$ cat src/rtl/ex_mem_stage_if.sv
// Handshake bundles on either side of the EX/MEM stage: the ALU-side beat
// going in and the memory/writeback-side beat coming out.
interface ex_mem_in_if #(
  parameter int DATA_W = 32,
  parameter int RD_W   = 5
);
  logic              in_valid;
  logic              in_ready;
  logic [DATA_W-1:0] ALUResult;
  logic              zero;
  logic [DATA_W-1:0] WriteData;
  logic [DATA_W-1:0] PCTarget;
  logic [RD_W-1:0]   rd;
  logic              RegWrite;
  logic              MemWrite;
  logic              Branch;
  logic              BranchNe;
  logic [1:0]        ResultSrc;

  modport master (
    output in_valid, ALUResult, zero, WriteData, PCTarget, rd,
           RegWrite, MemWrite, Branch, BranchNe, ResultSrc,
    input  in_ready
  );

  modport slave (
    input  in_valid, ALUResult, zero, WriteData, PCTarget, rd,
           RegWrite, MemWrite, Branch, BranchNe, ResultSrc,
    output in_ready
  );
endinterface

interface ex_mem_out_if #(
  parameter int DATA_W = 32,
  parameter int RD_W   = 5
);
  logic              out_valid;
  logic              out_ready;
  logic [DATA_W-1:0] out_ALUResult;
  logic [DATA_W-1:0] out_WriteData;
  logic [DATA_W-1:0] out_PCTarget;
  logic [RD_W-1:0]   out_rd;
  logic              out_RegWrite;
  logic              out_MemWrite;
  logic [1:0]        out_ResultSrc;
  logic              PCSrc;

  modport master (
    output out_valid, out_ALUResult, out_WriteData, out_PCTarget, out_rd,
           out_RegWrite, out_MemWrite, out_ResultSrc, PCSrc,
    input  out_ready
  );

  modport slave (
    input  out_valid, out_ALUResult, out_WriteData, out_PCTarget, out_rd,
           out_RegWrite, out_MemWrite, out_ResultSrc, PCSrc,
    output out_ready
  );
endinterface

$ cat src/rtl/ex_mem_stage.sv
// EX/MEM pipeline stage: two-entry skid buffer (head + skid), branch resolution
// from the zero flag, and saturating debug counters for retired/taken beats.
module ex_mem_stage #(
  parameter int DATA_W = 32,
  parameter int RD_W   = 5,
  parameter int CNT_W  = 16
) (
  input  logic             clk,
  input  logic             reset,
  input  logic             flush,
  ex_mem_in_if.slave       up,
  ex_mem_out_if.master     dn,
  output logic [CNT_W-1:0] retire_cnt,
  output logic [CNT_W-1:0] taken_cnt
);

  typedef struct packed {
    logic [DATA_W-1:0] alu_result;
    logic [DATA_W-1:0] write_data;
    logic [DATA_W-1:0] pc_target;
    logic [RD_W-1:0]   rd;
    logic              reg_write;
    logic              mem_write;
    logic [1:0]        result_src;
    logic              taken;
  } beat_t;

  typedef enum logic [1:0] {
    ST_EMPTY = 2'd0,
    ST_HEAD  = 2'd1,
    ST_FULL  = 2'd2
  } occ_t;

  occ_t  state_reg, state_next;
  beat_t head_reg, skid_reg, in_beat;
  logic  load_head_in, load_head_skid, load_skid;
  logic  accept, pop;

  // Branch resolves at capture; writes to x0 are squashed here so the
  // writeback side never has to check rd.
  always_comb begin
    in_beat            = '0;
    in_beat.alu_result = up.ALUResult;
    in_beat.write_data = up.WriteData;
    in_beat.pc_target  = up.PCTarget;
    in_beat.rd         = up.rd;
    in_beat.reg_write  = up.RegWrite & (up.rd != '0);
    in_beat.mem_write  = up.MemWrite;
    in_beat.result_src = up.ResultSrc;
    in_beat.taken      = up.Branch & (up.zero ^ up.BranchNe);
  end

  // in_ready decodes only the occupancy register, so out_ready never reaches it.
  assign up.in_ready = (state_reg != ST_FULL);
  assign dn.out_valid = (state_reg != ST_EMPTY);

  assign accept = up.in_valid & up.in_ready & ~flush;
  assign pop    = dn.out_valid & dn.out_ready;

  always_comb begin
    state_next     = state_reg;
    load_head_in   = 1'b0;
    load_head_skid = 1'b0;
    load_skid      = 1'b0;
    if (flush) begin
      state_next = ST_EMPTY;
    end else begin
      case (state_reg)
        ST_EMPTY: begin
          if (accept) begin
            load_head_in = 1'b1;
            state_next   = ST_HEAD;
          end
        end
        ST_HEAD: begin
          if (pop) begin
            if (accept) begin
              load_head_in = 1'b1;
            end else begin
              state_next = ST_EMPTY;
            end
          end else if (accept) begin
            load_skid  = 1'b1;
            state_next = ST_FULL;
          end
        end
        ST_FULL: begin
          if (pop) begin
            load_head_skid = 1'b1;
            state_next     = ST_HEAD;
          end
        end
        default: state_next = ST_EMPTY;
      endcase
    end
  end

  always_ff @(posedge clk) begin
    if (!reset) begin
      state_reg <= ST_EMPTY;
      head_reg  <= '0;
      skid_reg  <= '0;
    end else begin
      state_reg <= state_next;
      if (load_head_in) begin
        head_reg <= in_beat;
      end else if (load_head_skid) begin
        head_reg <= skid_reg;
      end
      if (load_skid) begin
        skid_reg <= in_beat;
      end
    end
  end

  assign dn.out_ALUResult = head_reg.alu_result;
  assign dn.out_WriteData = head_reg.write_data;
  assign dn.out_PCTarget  = head_reg.pc_target;
  assign dn.out_rd        = head_reg.rd;
  assign dn.out_RegWrite  = head_reg.reg_write;
  assign dn.out_MemWrite  = head_reg.mem_write;
  assign dn.out_ResultSrc = head_reg.result_src;
  assign dn.PCSrc         = dn.out_valid & head_reg.taken;

  // Index 0 counts retired beats, index 1 counts retired taken branches.
  logic [1:0] cnt_inc;
  assign cnt_inc = {pop & ~flush & dn.PCSrc, pop & ~flush};

  for (genvar gi = 0; gi < 2; gi++) begin : gen_cnt
    logic [CNT_W-1:0] cnt_reg;
    always_ff @(posedge clk) begin
      if (!reset) begin
        cnt_reg <= '0;
      end else if (cnt_inc[gi] && (cnt_reg != {CNT_W{1'b1}})) begin
        cnt_reg <= cnt_reg + CNT_W'(1);
      end
    end
  end

  assign retire_cnt = gen_cnt[0].cnt_reg;
  assign taken_cnt  = gen_cnt[1].cnt_reg;

endmodule

$ cat src/flat_wrapper.sv
// flat-port wrapper written by rule: the top's interface ports become plain ports
module ex_mem_stage_flat 
#(
  parameter int DATA_W = 32,
  parameter int RD_W   = 5,
  parameter int CNT_W  = 16
)
  (clk, reset, flush, retire_cnt, taken_cnt, up_in_valid, up_ALUResult, up_zero, up_WriteData, up_PCTarget, up_rd, up_RegWrite, up_MemWrite, up_Branch, up_BranchNe, up_ResultSrc, up_in_ready, dn_out_valid, dn_out_ALUResult, dn_out_WriteData, dn_out_PCTarget, dn_out_rd, dn_out_RegWrite, dn_out_MemWrite, dn_out_ResultSrc, dn_PCSrc, dn_out_ready);
  ex_mem_in_if #(.DATA_W(DATA_W), .RD_W(RD_W)) up_i ();
  ex_mem_out_if #(.DATA_W(DATA_W), .RD_W(RD_W)) dn_i ();
  input  logic clk;
  input  logic reset;
  input  logic flush;
  output logic [CNT_W-1:0] retire_cnt;
  output logic [CNT_W-1:0] taken_cnt;
  input wire logic [$bits(up_i.in_valid)-1:0] up_in_valid;
  input wire logic [$bits(up_i.ALUResult)-1:0] up_ALUResult;
  input wire logic [$bits(up_i.zero)-1:0] up_zero;
  input wire logic [$bits(up_i.WriteData)-1:0] up_WriteData;
  input wire logic [$bits(up_i.PCTarget)-1:0] up_PCTarget;
  input wire logic [$bits(up_i.rd)-1:0] up_rd;
  input wire logic [$bits(up_i.RegWrite)-1:0] up_RegWrite;
  input wire logic [$bits(up_i.MemWrite)-1:0] up_MemWrite;
  input wire logic [$bits(up_i.Branch)-1:0] up_Branch;
  input wire logic [$bits(up_i.BranchNe)-1:0] up_BranchNe;
  input wire logic [$bits(up_i.ResultSrc)-1:0] up_ResultSrc;
  output wire logic [$bits(up_i.in_ready)-1:0] up_in_ready;
  output wire logic [$bits(dn_i.out_valid)-1:0] dn_out_valid;
  output wire logic [$bits(dn_i.out_ALUResult)-1:0] dn_out_ALUResult;
  output wire logic [$bits(dn_i.out_WriteData)-1:0] dn_out_WriteData;
  output wire logic [$bits(dn_i.out_PCTarget)-1:0] dn_out_PCTarget;
  output wire logic [$bits(dn_i.out_rd)-1:0] dn_out_rd;
  output wire logic [$bits(dn_i.out_RegWrite)-1:0] dn_out_RegWrite;
  output wire logic [$bits(dn_i.out_MemWrite)-1:0] dn_out_MemWrite;
  output wire logic [$bits(dn_i.out_ResultSrc)-1:0] dn_out_ResultSrc;
  output wire logic [$bits(dn_i.PCSrc)-1:0] dn_PCSrc;
  input wire logic [$bits(dn_i.out_ready)-1:0] dn_out_ready;
  assign up_i.in_valid = up_in_valid;
  assign up_i.ALUResult = up_ALUResult;
  assign up_i.zero = up_zero;
  assign up_i.WriteData = up_WriteData;
  assign up_i.PCTarget = up_PCTarget;
  assign up_i.rd = up_rd;
  assign up_i.RegWrite = up_RegWrite;
  assign up_i.MemWrite = up_MemWrite;
  assign up_i.Branch = up_Branch;
  assign up_i.BranchNe = up_BranchNe;
  assign up_i.ResultSrc = up_ResultSrc;
  assign up_in_ready = up_i.in_ready;
  assign dn_out_valid = dn_i.out_valid;
  assign dn_out_ALUResult = dn_i.out_ALUResult;
  assign dn_out_WriteData = dn_i.out_WriteData;
  assign dn_out_PCTarget = dn_i.out_PCTarget;
  assign dn_out_rd = dn_i.out_rd;
  assign dn_out_RegWrite = dn_i.out_RegWrite;
  assign dn_out_MemWrite = dn_i.out_MemWrite;
  assign dn_out_ResultSrc = dn_i.out_ResultSrc;
  assign dn_PCSrc = dn_i.PCSrc;
  assign dn_i.out_ready = dn_out_ready;
  ex_mem_stage #(.DATA_W(DATA_W), .RD_W(RD_W), .CNT_W(CNT_W)) u_core (.clk(clk), .reset(reset), .flush(flush), .up(up_i), .dn(dn_i), .retire_cnt(retire_cnt), .taken_cnt(taken_cnt));
endmodule
$ cat config.mk
export PLATFORM = asap7
export DESIGN_NAME = ex_mem_stage_flat
export DESIGN_NICKNAME = d
export VERILOG_FILES = /design/src/rtl/ex_mem_stage_if.sv /design/src/rtl/ex_mem_stage.sv /design/src/flat_wrapper.sv
export SDC_FILE = /design/constraint.sdc
export NUM_CORES = 1
export LEC_CHECK = 0
export ABC_AREA = 1
export BUFFER_PORTS_ARGS = -buffer_cell BUFx4_ASAP7_75t_R
export CAP_MARGIN = 20
export CELL_PAD_IN_SITES_DETAIL_PLACEMENT = 0
export CELL_PAD_IN_SITES_GLOBAL_PLACEMENT = 1
export CORE_ASPECT_RATIO = 0.6
export CORE_MARGIN = 1.2
export CORE_UTILIZATION = 45
export CORNER = BC
export CTS_CLUSTER_SIZE = 12
export DETAILED_ROUTE_END_ITERATION = 8
export PLACE_DENSITY_LB_ADDON = 0.1
export SLEW_MARGIN = 20
export SYNTH_ARGS = -nofsm -noshare
export SYNTH_HDL_FRONTEND = slang
export SYNTH_SLANG_ARGS = --single-unit
$ cat constraint.sdc
# times in ps, capacitances in fF
create_clock -name clk -period 474 [get_ports clk]
set_clock_uncertainty 20 [all_clocks]
set_input_delay 47.4 -clock clk [delete_from_list [all_inputs] [get_ports clk]]
set_output_delay 47.4 -clock clk [all_outputs]
set_load 1 [all_outputs]
==> results.json, run 1 <==
{
  "largest_register_ffs": 106,
  "grt_start_max_net_pins": 85,
  "hold_path_class": "primary input to register",
  "cts_root_buf": "BUFx8",
  "drive_gt1_share_pct": 38.1,
  "critPathBufInv": 3,
  "synth_flop_cell": "DFFHQNx1",
  "reg2reg_depth": 8,
  "antennaDiodeCount": 0,
  "syn-cell-area_um2": 180,
  "status": "finished clean",
  "yosysTopAreaCell": "DFFHQNx1",
  "drc_errors": 0,
  "cts_sinks": 246,
  "critPathKind": "register to register",
  "cts.clk_slew.worst_paths_ps": 10,
  "yosysMostFrequentCell": "NAND2x1",
  "relSlewSlack_pct": 41.5,
  "grt_pass1_wl_um": 6330,
  "final-setup-viol-count": 0,
  "cts_inserted_buffers": 24,
  "synth_fp_nets": 1579,
  "vias_per_cell": 6.62,
  "critPathLaunch": "u_core.state_reg[0]",
  "synth-seq-cells": 246,
  "hold_end": "u_core.dn.out_ALUResult[16]",
  "whs_ps": 2.39,
  "switching_share_pct": 23.5,
  "power.share.clock_pct": 41.7,
  "clockBufferDepth": 3,
  "reg2reg_from": "u_core.state_reg[0]",
  "power_density_mw_per_mm2": 8100,
  "dpl.hpwl_um": 2620,
  "required_ps": 516,
  "post_cts.repair.setup_buffers": 0,
  "hold_depth": 5,
  "start_kind": "register",
  "syn_inst": 1466,
  "rows": 56,
  "max-vdd-ir-drop_mv": 3.57,
  "path_common_cell": "NAND2x1",
  "synthToLayoutAreaGrowth_pct": 25.2,
  "grt_use_total_pct": 9.44,
  "hold_start": "up_ALUResult[16]",
  "critical-path-top-delay-family": "simple AND/OR/NAND/NOR gates",
  "wl_per_cell_um": 2.00,
  "slowest_stage": "NOR2x2",
  "core_um2": 389,
  "p_switching_mw": 0.428,
  "gp_congestion": 0.548,
  "regToRegEndpoint": "u_core.dn.out_WriteData[2]",
  "grt_pass1_vias": 12500,
  "gr-total-overflow": 0,
  "worst_ep_arrival_time_ps": 385,
  "vias": 13100,
  "slew_viol_final": 0,
  "p_comb_share_pct": 13.3,
  "max_freq_ghz": 2.92,
  "finalHoldViolCount": 0,
  "fin_crit_sh_pct": 72.3,
  "avgSynthCellArea_um2": 0.123,
  "drv_cap": 0,
  "cellLeakagePower_nw": 145,
  "yosys-top-cells-area": "DFFHQNx1 40%, NAND2x1 13%, AOI21x1 9.1%, AOI22x1 8.5%, BUFx2 7.4%",
  "fin_area_um2": 225,
  "synth_warnings": 1,
  "insertion_delay_ps": 71,
  "crit_chain": "INVx1 -> NOR2x1 -> NAND2x1 -> INVx3 -> NOR2x2 -> BUFx6f -> NAND2x1 -> AOI21x1",
  "rsz0062_at_grt": "no",
  "ys_seq_area_share_pct": 39.9,
  "ant_nets": 0,
  "seqPwrFrac_pct": 45.1,
  "crit_path_end_kind": "register",
  "post_dp_cell_area_um2": 198,
  "fin_setup_tns_ps": 0,
  "die_h_um": 17.9,
  "first_iter_violations": 214,
  "post-route-util_pct": 57.9,
  "nNetsFinal": 1949,
  "cts_tree": "built",
  "ctsHtreeMaxLevel": 1,
  "tightest_slew_ps": 187,
  "fin_crit_ps": 343,
  "path_max_fanout": 28,
  "rrSetupSlack_ps": 131,
  "portBuffers": 252,
  "synthTopCellsByCount": "266 x NAND2x1, 264 x INVx1, 246 x DFFHQNx1",
  "worst_path_largest_cell_delay_ps": 68,
  "async_reset_ff_share_pct": 0,
  "die_area_um2": 504,
  "ys_types": 29,
  "synth.top_cell.area_share_pct": 39.9,
  "wl_um": 3950,
  "io_pins": 253,
  "start_util_pct": 46.2,
  "fp.dieW_um": 28.2,
  "p_int_mw": 1.39,
  "firstDrtPassIters": 4
}
## worst register-to-register path: stages, from the launching register on
cell and delay [ps]:
DFFHQNx1 52, INVx1 15, NOR2x1 16, NAND2x1 16, INVx3 37, NOR2x2 81
BUFx6f 53, NAND2x1 33, AOI21x1 11
## per-layer routing
| layer | vias up | wire (µm) | GRT usage [%] |
|---|---|---|---|
| M7 | - | 0 | 0 |
| M1 | 5298 | - | - |
| M3 | 606 | 1840 | 18.7 |
| M2 | 6950 | 1670 | 22.5 |
| M5 | 0 | 185 | 2.46 |
| M6 | 0 | 0 | 0 |
| M4 | 225 | 251 | 2.31 |
## cell usage in the layout, fill, tap and decap left out, types with 2 or more instances in the layout
master      n
BUFx2     266
INVx1     263
OR4x1       3
BUFx8       3
AO21x1     13
NAND3x1     4
BUFx3       8
OA21x2      4
NAND2x1   265
INVx3       2
INVx2       2
OAI21x1    19
BUFx16f    22
XOR2x2      6
DFFHQNx1  246
AND2x2     10
NOR3x1      4
BUFx6f      8
NOR2x2      2
OA211x2   106
AOI21x1   140
AND3x1      4
BUFx4     252
AOI22x1   105
NOR2x1     69
## worst max path at each step
stage                                 end  slack, ps  cells past startpoint
2_1_floorplan  u_core.dn.out_ALUResult[0]        257                      9
3_3_place_gp   u_core.dn.out_ALUResult[7]        122                      9
3_5_place_dp   u_core.dn.out_ALUResult[4]        116                      9
4_1_cts        u_core.dn.out_PCTarget[31]        139                      8
5_1_grt        u_core.dn.out_WriteData[9]        120                      8
6_report       u_core.dn.out_WriteData[2]        131                      8
## logic make-up (layout without fill, tap and decap cells)
| family | after synthesis | count (layout) | share of synthesized area [%] |
|---|---|---|---|
| adder cells (fa/ha/maj) | 1 | 1 | 0.0731 |
| buffers and inverters | 459 | 829 | 14.5 |
| XOR/XNOR | 6 | 6 | 0.536 |
| flip-flops | 246 | 246 | 39.9 |
| AND/OR/NAND/NOR | 366 | 366 | 18.3 |
| AO/OA/AOI/OAI | 388 | 388 | 26.7 |
## final cells by class
type	count	area [µm²]
Tap cell	141	4.11
Sequential cell	246	71.7
Inverter	267	11.8
Multi-Input combinational cell	761	81.9
Fill cell	2097	164
Timing Repair Buffer	536	47.6
Clock buffer	25	7.58
Clock inverter	1	0.102
## power groups by stage
| stage | Sequential, mW | Combinational [mW] | Clock, mW |
|---|---|---|---|
| finish | 0.822 | 0.242 | 0.759 |
| global placement | 0.843 | 0.196 | 0 |
| CTS | 0.822 | 0.241 | 0.768 |
| detailed placement | 0.843 | 0.196 | 0 |
| floorplan | 0.842 | 0.125 | 0 |
| global route | 0.821 | 0.253 | 0.795 |
## through the flow
| step | worst slack, ps | cells | power (mW) |
|---|---|---|---|
| 2_1_floorplan | 257 | 1466 | 0.967 |
| 5_1_grt | 120 | 1977 | 1.87 |
| 4_1_cts | 139 | 1971 | 1.83 |
| 3_5_place_dp | 116 | 1685 | 1.04 |
| 3_3_place_gp | 122 | 1684 | 1.04 |
| 6_report | 131 | 1977 | 1.82 |
## timing repair
item	4_1_cts	5_1_grt
hold buffers	260	6
resized for setup	0	0
hold endpoints to repair	212	6
Power figures use the tool's default switching activity.
==> inputs of run 2 (changes only) <==
CORE_UTILIZATION = 40   (was 45)
clock period = 290 ps   (was 474 ps; I/O delays follow)
==> results.json, run 2 (synthesis gave the netlist of run 1 again) <==
{
  "crit_path_end_kind": "register",
  "worst_ep_arrival_time_ps": 313,
  "firstDrtPassIters": 4,
  "post-place-ws_ps": 50.4,
  "power_density_mw_per_mm2": 12300,
  "fin_area_um2": 249,
  "fin_setup_tns_ps": 0,
  "cts_sinks": 246,
  "first_iter_violations": 203,
  "ant_nets": 0,
  "fp.dieW_um": 29.8,
  "fin_crit_ps": 272,
  "start_util_pct": 40.7,
  "rsz0062_at_grt": "no",
  "cts_root_buf": "BUFx8",
  "stdcell_count": 2309,
  "hold_path_class": "primary input to register",
  "dpl.hpwl_um": 2800,
  "cts.clk_slew.worst_paths_ps": 10,
  "rows": 60,
  "n_fill_cell": 2406,
  "insertion_delay_ps": 69,
  "cts_inserted_buffers": 24,
  "io_pins": 253,
  "finalHoldViolCount": 0,
  "grt_use_total_pct": 8.90,
  "cellLeakagePower_nw": 165,
  "antennaDiodeCount": 0,
  "cts_tree": "built",
  "vias": 14500,
  "vias_per_cell": 6.29,
  "drv_cap": 0,
  "max_freq_ghz": 3.68,
  "final_common_cell": "BUFx2",
  "status": "finished clean",
  "dpl.cell_count": 1716,
  "relSlewSlack_pct": 9.87,
  "ctsHtreeMaxLevel": 1,
  "largest_register_ffs": 106,
  "grt_pass1_vias": 13300,
  "core_um2": 442,
  "grt_start_max_net_pins": 76,
  "path_max_fanout": 39,
  "wl_per_cell_um": 1.90,
  "post_cts.repair.setup_buffers": 0,
  "required_ps": 331,
  "slew_viol_final": 0,
  "start_kind": "register",
  "wl_um": 4390,
  "clockBufferDepth": 3,
  "post_dp_cell_area_um2": 200,
  "gp_congestion": 0.539,
  "grt_pass1_wl_um": 6670,
  "nNetsFinal": 2271,
  "gr-total-overflow": 0,
  "drc_errors": 0,
  "die_h_um": 18.8,
  "post_cts_resize_count": 0,
  "drive_gt1_share_pct": 47.3,
  "synthToLayoutAreaGrowth_pct": 38.8,
  "portBuffers": 252,
  "critPathKind": "register to register",
  "final-setup-viol-count": 0,
  "final_cell_mix": "567 x BUFx2, 265 x NAND2x1, 263 x INVx1",
  "die_area_um2": 560,
  "max-vdd-ir-drop_mv": 8.49,
  "tightest_slew_ps": 288,
  "finalWorstSetupSlack_ps": 18.2,
  "fin_crit_sh_pct": 93.7
}
## run 2: cell count changes in the layout (fill, tap and decap cells not counted)
cell	previous run	this run
BUFx3	8	22
BUFx12	1	0
BUFx6f	8	16
BUFx2	266	567
## run 2: worst paths after layout
| kind | startpoint | to | slack [ps] | cells past startpoint |
|---|---|---|---|---|
| min reg2reg | u_core.taken_cnt[2] | u_core.taken_cnt[2] | 20 | 1 |
| max | u_core.state_reg[0] | u_core.dn.out_PCTarget[8] | 18 | 9 |
| max reg2reg | u_core.state_reg[0] | u_core.dn.out_PCTarget[8] | 18 | 9 |
| min | reset | u_core.skid_reg[35] | 2 | 2 |
## run 2: routing by layer
metal  global-route usage, %  vias up  routed length [µm]  share of wire, %
M1                         -     5942                   -                 -
M3                      18.0      579                2130                49
M7                         0        -                   0                 0
M5                      2.69        0                 223               5.1
M2                      20.4     7766                1790                41
M4                      2.22      233                 247               5.6
M6                         0        0                   0                 0
## run 2: area by class of cell
cell class | instances | area, µm² | share of cell area, %
inverter | 267 | 11.8 | 4.72
tap | 151 | 4.40 | 1.77
clock buffer | 25 | 7.58 | 3.04
sequential | 246 | 71.7 | 28.8
clock inverter | 1 | 0.102 | 0.0409
timing repair buffer | 858 | 71.7 | 28.8
multi-input combinational | 761 | 81.9 | 32.9
## run 2: per-stage QoR
stage / hold WS (ps) / total power, mW / utilization [%]
6_report: 1.75 / 3.07 / 56.4
5_1_grt: -0.184 / 3.15 / 56.4
4_1_cts: -41.9 / 3.03 / 52.9
3_5_place_dp: 20.4 / 1.70 / 45.3
3_3_place_gp: 20.1 / 1.70 / 45.3
2_1_floorplan: 11.3 / 1.58 / -
## run 2: timing repair
item,in CTS,in global routing
hold endpoints to repair,217,129
setup endpoints to repair,0,0
hold buffers,352,215
## run 2: critical path, stage by stage, from the launching register on
cell and delay (ps):
DFFHQNx1 51, INVx1 17, NOR2x1 15, NAND2x1 23, INVx3 15, BUFx6f 23, AOI22x1 20, BUFx2 19
AOI21x1 7, BUFx2 22
## run 2: power breakdown
part | leakage, nW | internal (mW) | switching (mW)
Sequential | 40.4 | 1.33 | 0.0123
Combinational | 117 | 0.270 | 0.210
Clock | 7.71 | 0.742 | 0.508
==> inputs of run 3 (changes only) <==
REMOVE_ABC_BUFFERS = 1   (was default)
==> results.json, run 3 (synthesis gave the netlist of run 1 again) <==
{
  "status": "finished clean",
  "die_h_um": 18.8,
  "grt_start_max_net_pins": 61,
  "finalHoldViolCount": 0,
  "first_iter_violations": 140,
  "ctsHtreeMaxLevel": 1,
  "reg2reg_from": "u_core.state_reg[0]",
  "hold_path_class": "primary input to register",
  "dpl.hpwl_um": 2790,
  "drv_cap": 0,
  "wl_m4_um": 263,
  "die_area_um2": 560,
  "wl_m3_um": 2080,
  "cts_sinks": 246,
  "ant_nets": 0,
  "drc_errors": 0,
  "worst_path_largest_cell_delay_ps": 50,
  "regToRegEndpoint": "u_core.dn.out_WriteData[5]",
  "cts_tree": "built",
  "grt_pass1_vias": 13000,
  "critPathKind": "register to register",
  "gp_congestion": 0.546,
  "max_freq_ghz": 3.69,
  "grt_pass1_wl_um": 6650,
  "start_kind": "register",
  "path_max_fanout": 49,
  "worst_ep_arrival_time_ps": 315,
  "fp.dieW_um": 29.8,
  "rsz0062_at_grt": "no",
  "crit_chain": "INVx1 -> NOR2x1 -> NAND2x1 -> INVx3 -> BUFx24 -> AOI22x1 -> BUFx2 -> AOI21x1 -> BUFx2",
  "cellLeakagePower_nw": 165,
  "hold_depth": 6,
  "rrSetupSlack_ps": 19,
  "drive_gt1_share_pct": 47.7,
  "top_layer": "M5",
  "start_util_pct": 40.7,
  "vias": 14600,
  "rows": 60,
  "cts_root_buf": "BUFx8",
  "slew_viol_final": 0,
  "io_pins": 253,
  "hold_end": "u_core.state_reg[1]",
  "required_ps": 334,
  "nNetsFinal": 2287,
  "post_cts.repair.setup_buffers": 0,
  "fin_crit_sh_pct": 93.5,
  "post_cts_resize_count": 0,
  "insertion_delay_ps": 70,
  "gr-total-overflow": 0,
  "tightest_slew_ps": 134,
  "final_cell_mix": "592 x BUFx2, 265 x NAND2x1, 263 x INVx1",
  "path_common_cell": "BUFx2",
  "antennaDiodeCount": 0,
  "clockBufferDepth": 3,
  "portBuffers": 252,
  "synthToLayoutAreaGrowth_pct": 39.3,
  "reg2reg_depth": 9,
  "final-setup-viol-count": 0,
  "relSlewSlack_pct": 58.2,
  "max-vdd-ir-drop_mv": 7.56,
  "slowest_stage": "DFFHQNx1",
  "m2_length_um": 1850,
  "post-route-util_pct": 56.6,
  "cts.clk_slew.worst_paths_ps": 9,
  "final_common_cell": "BUFx2",
  "crit_path_end_kind": "register",
  "hold_start": "flush",
  "power_density_mw_per_mm2": 12300,
  "firstDrtPassIters": 4,
  "wl_um": 4390,
  "vias_per_cell": 6.28,
  "fin_crit_ps": 271,
  "wl_per_cell_um": 1.89,
  "core_um2": 442,
  "fin_setup_tns_ps": 0,
  "largest_register_ffs": 106,
  "cts_inserted_buffers": 24,
  "grt_use_total_pct": 8.92
}
[run 3: changes by cell type in the layout (fill, tap and decap cells not counted)]
cell,before,now
BUFx2,567,592
BUFx3,22,14
BUFx6f,16,15
[run 3: worst max-delay path by stage]
stage                              startpoint                           to  slack, ps  cells past startpoint
after floorplan           u_core.state_reg[0]           u_core.skid_reg[0]       -372                      3
after global placement           dn_out_ready  u_core.dn.out_WriteData[25]         55                      9
after detailed placement         dn_out_ready  u_core.dn.out_ALUResult[20]         54                      9
after CTS                 u_core.state_reg[0]   u_core.dn.out_PCTarget[17]         34                      9
after global routing      u_core.state_reg[0]  u_core.dn.out_ALUResult[20]          4                      9
final                     u_core.state_reg[0]   u_core.dn.out_WriteData[5]         19                      9
[run 3: through the flow]
stage / power [mW] / setup slack (ps) / hold WS, ps / instances / area, µm²
after floorplan: 1.59 / -372 / 7.75 / 1274 / 165
after global placement: 1.70 / 54.8 / 20.5 / 1707 / 199
after detailed placement: 1.70 / 54.0 / 20.4 / 1707 / 199
after CTS: 3.02 / 34.4 / -42.6 / 2081 / 232
after global routing: 3.16 / 3.63 / -0.348 / 2325 / 250
final: 3.07 / 18.8 / 3.25 / 2325 / 250
[run 3: layer usage]
layer,up-vias,track usage [%]
M1,5974,-
M2,7779,21.2
M3,632,17.4
M4,213,2.30
M5,0,2.56
M6,0,0
M7,-,0
[run 3: worst max-delay path: cells and delay by family, from the launching register on]
family | cells | cell delay, ps
compound gates | 2 | 27
buf+inv | 5 | 92
simple gates | 2 | 39
flops | 1 | 50
[run 3: power by group]
part | total, mW | internal [mW] | switching [mW]
logic | 0.484 | 0.272 | 0.212
registers | 1.34 | 1.33 | 0.0122
clock network | 1.25 | 0.741 | 0.504
total | 3.07 | 2.34 | 0.728
[run 3: area by class of cell]
cell class              count  area [µm²]
repair buffers            874        72.7
flip-flops and latches    246        71.7
well taps                 151        4.40
multi-input cells         761        81.9
inverters                 267        11.8
fillers                  2364         192
clock inverters             1       0.102
clock buffers              25        7.58
[run 3: what timing repair did]
action | 4_1_cts | 5_1_grt
hold buffers | 348 | 244
hold endpoints to repair | 223 | 136
setup endpoints to repair | 0 | 0
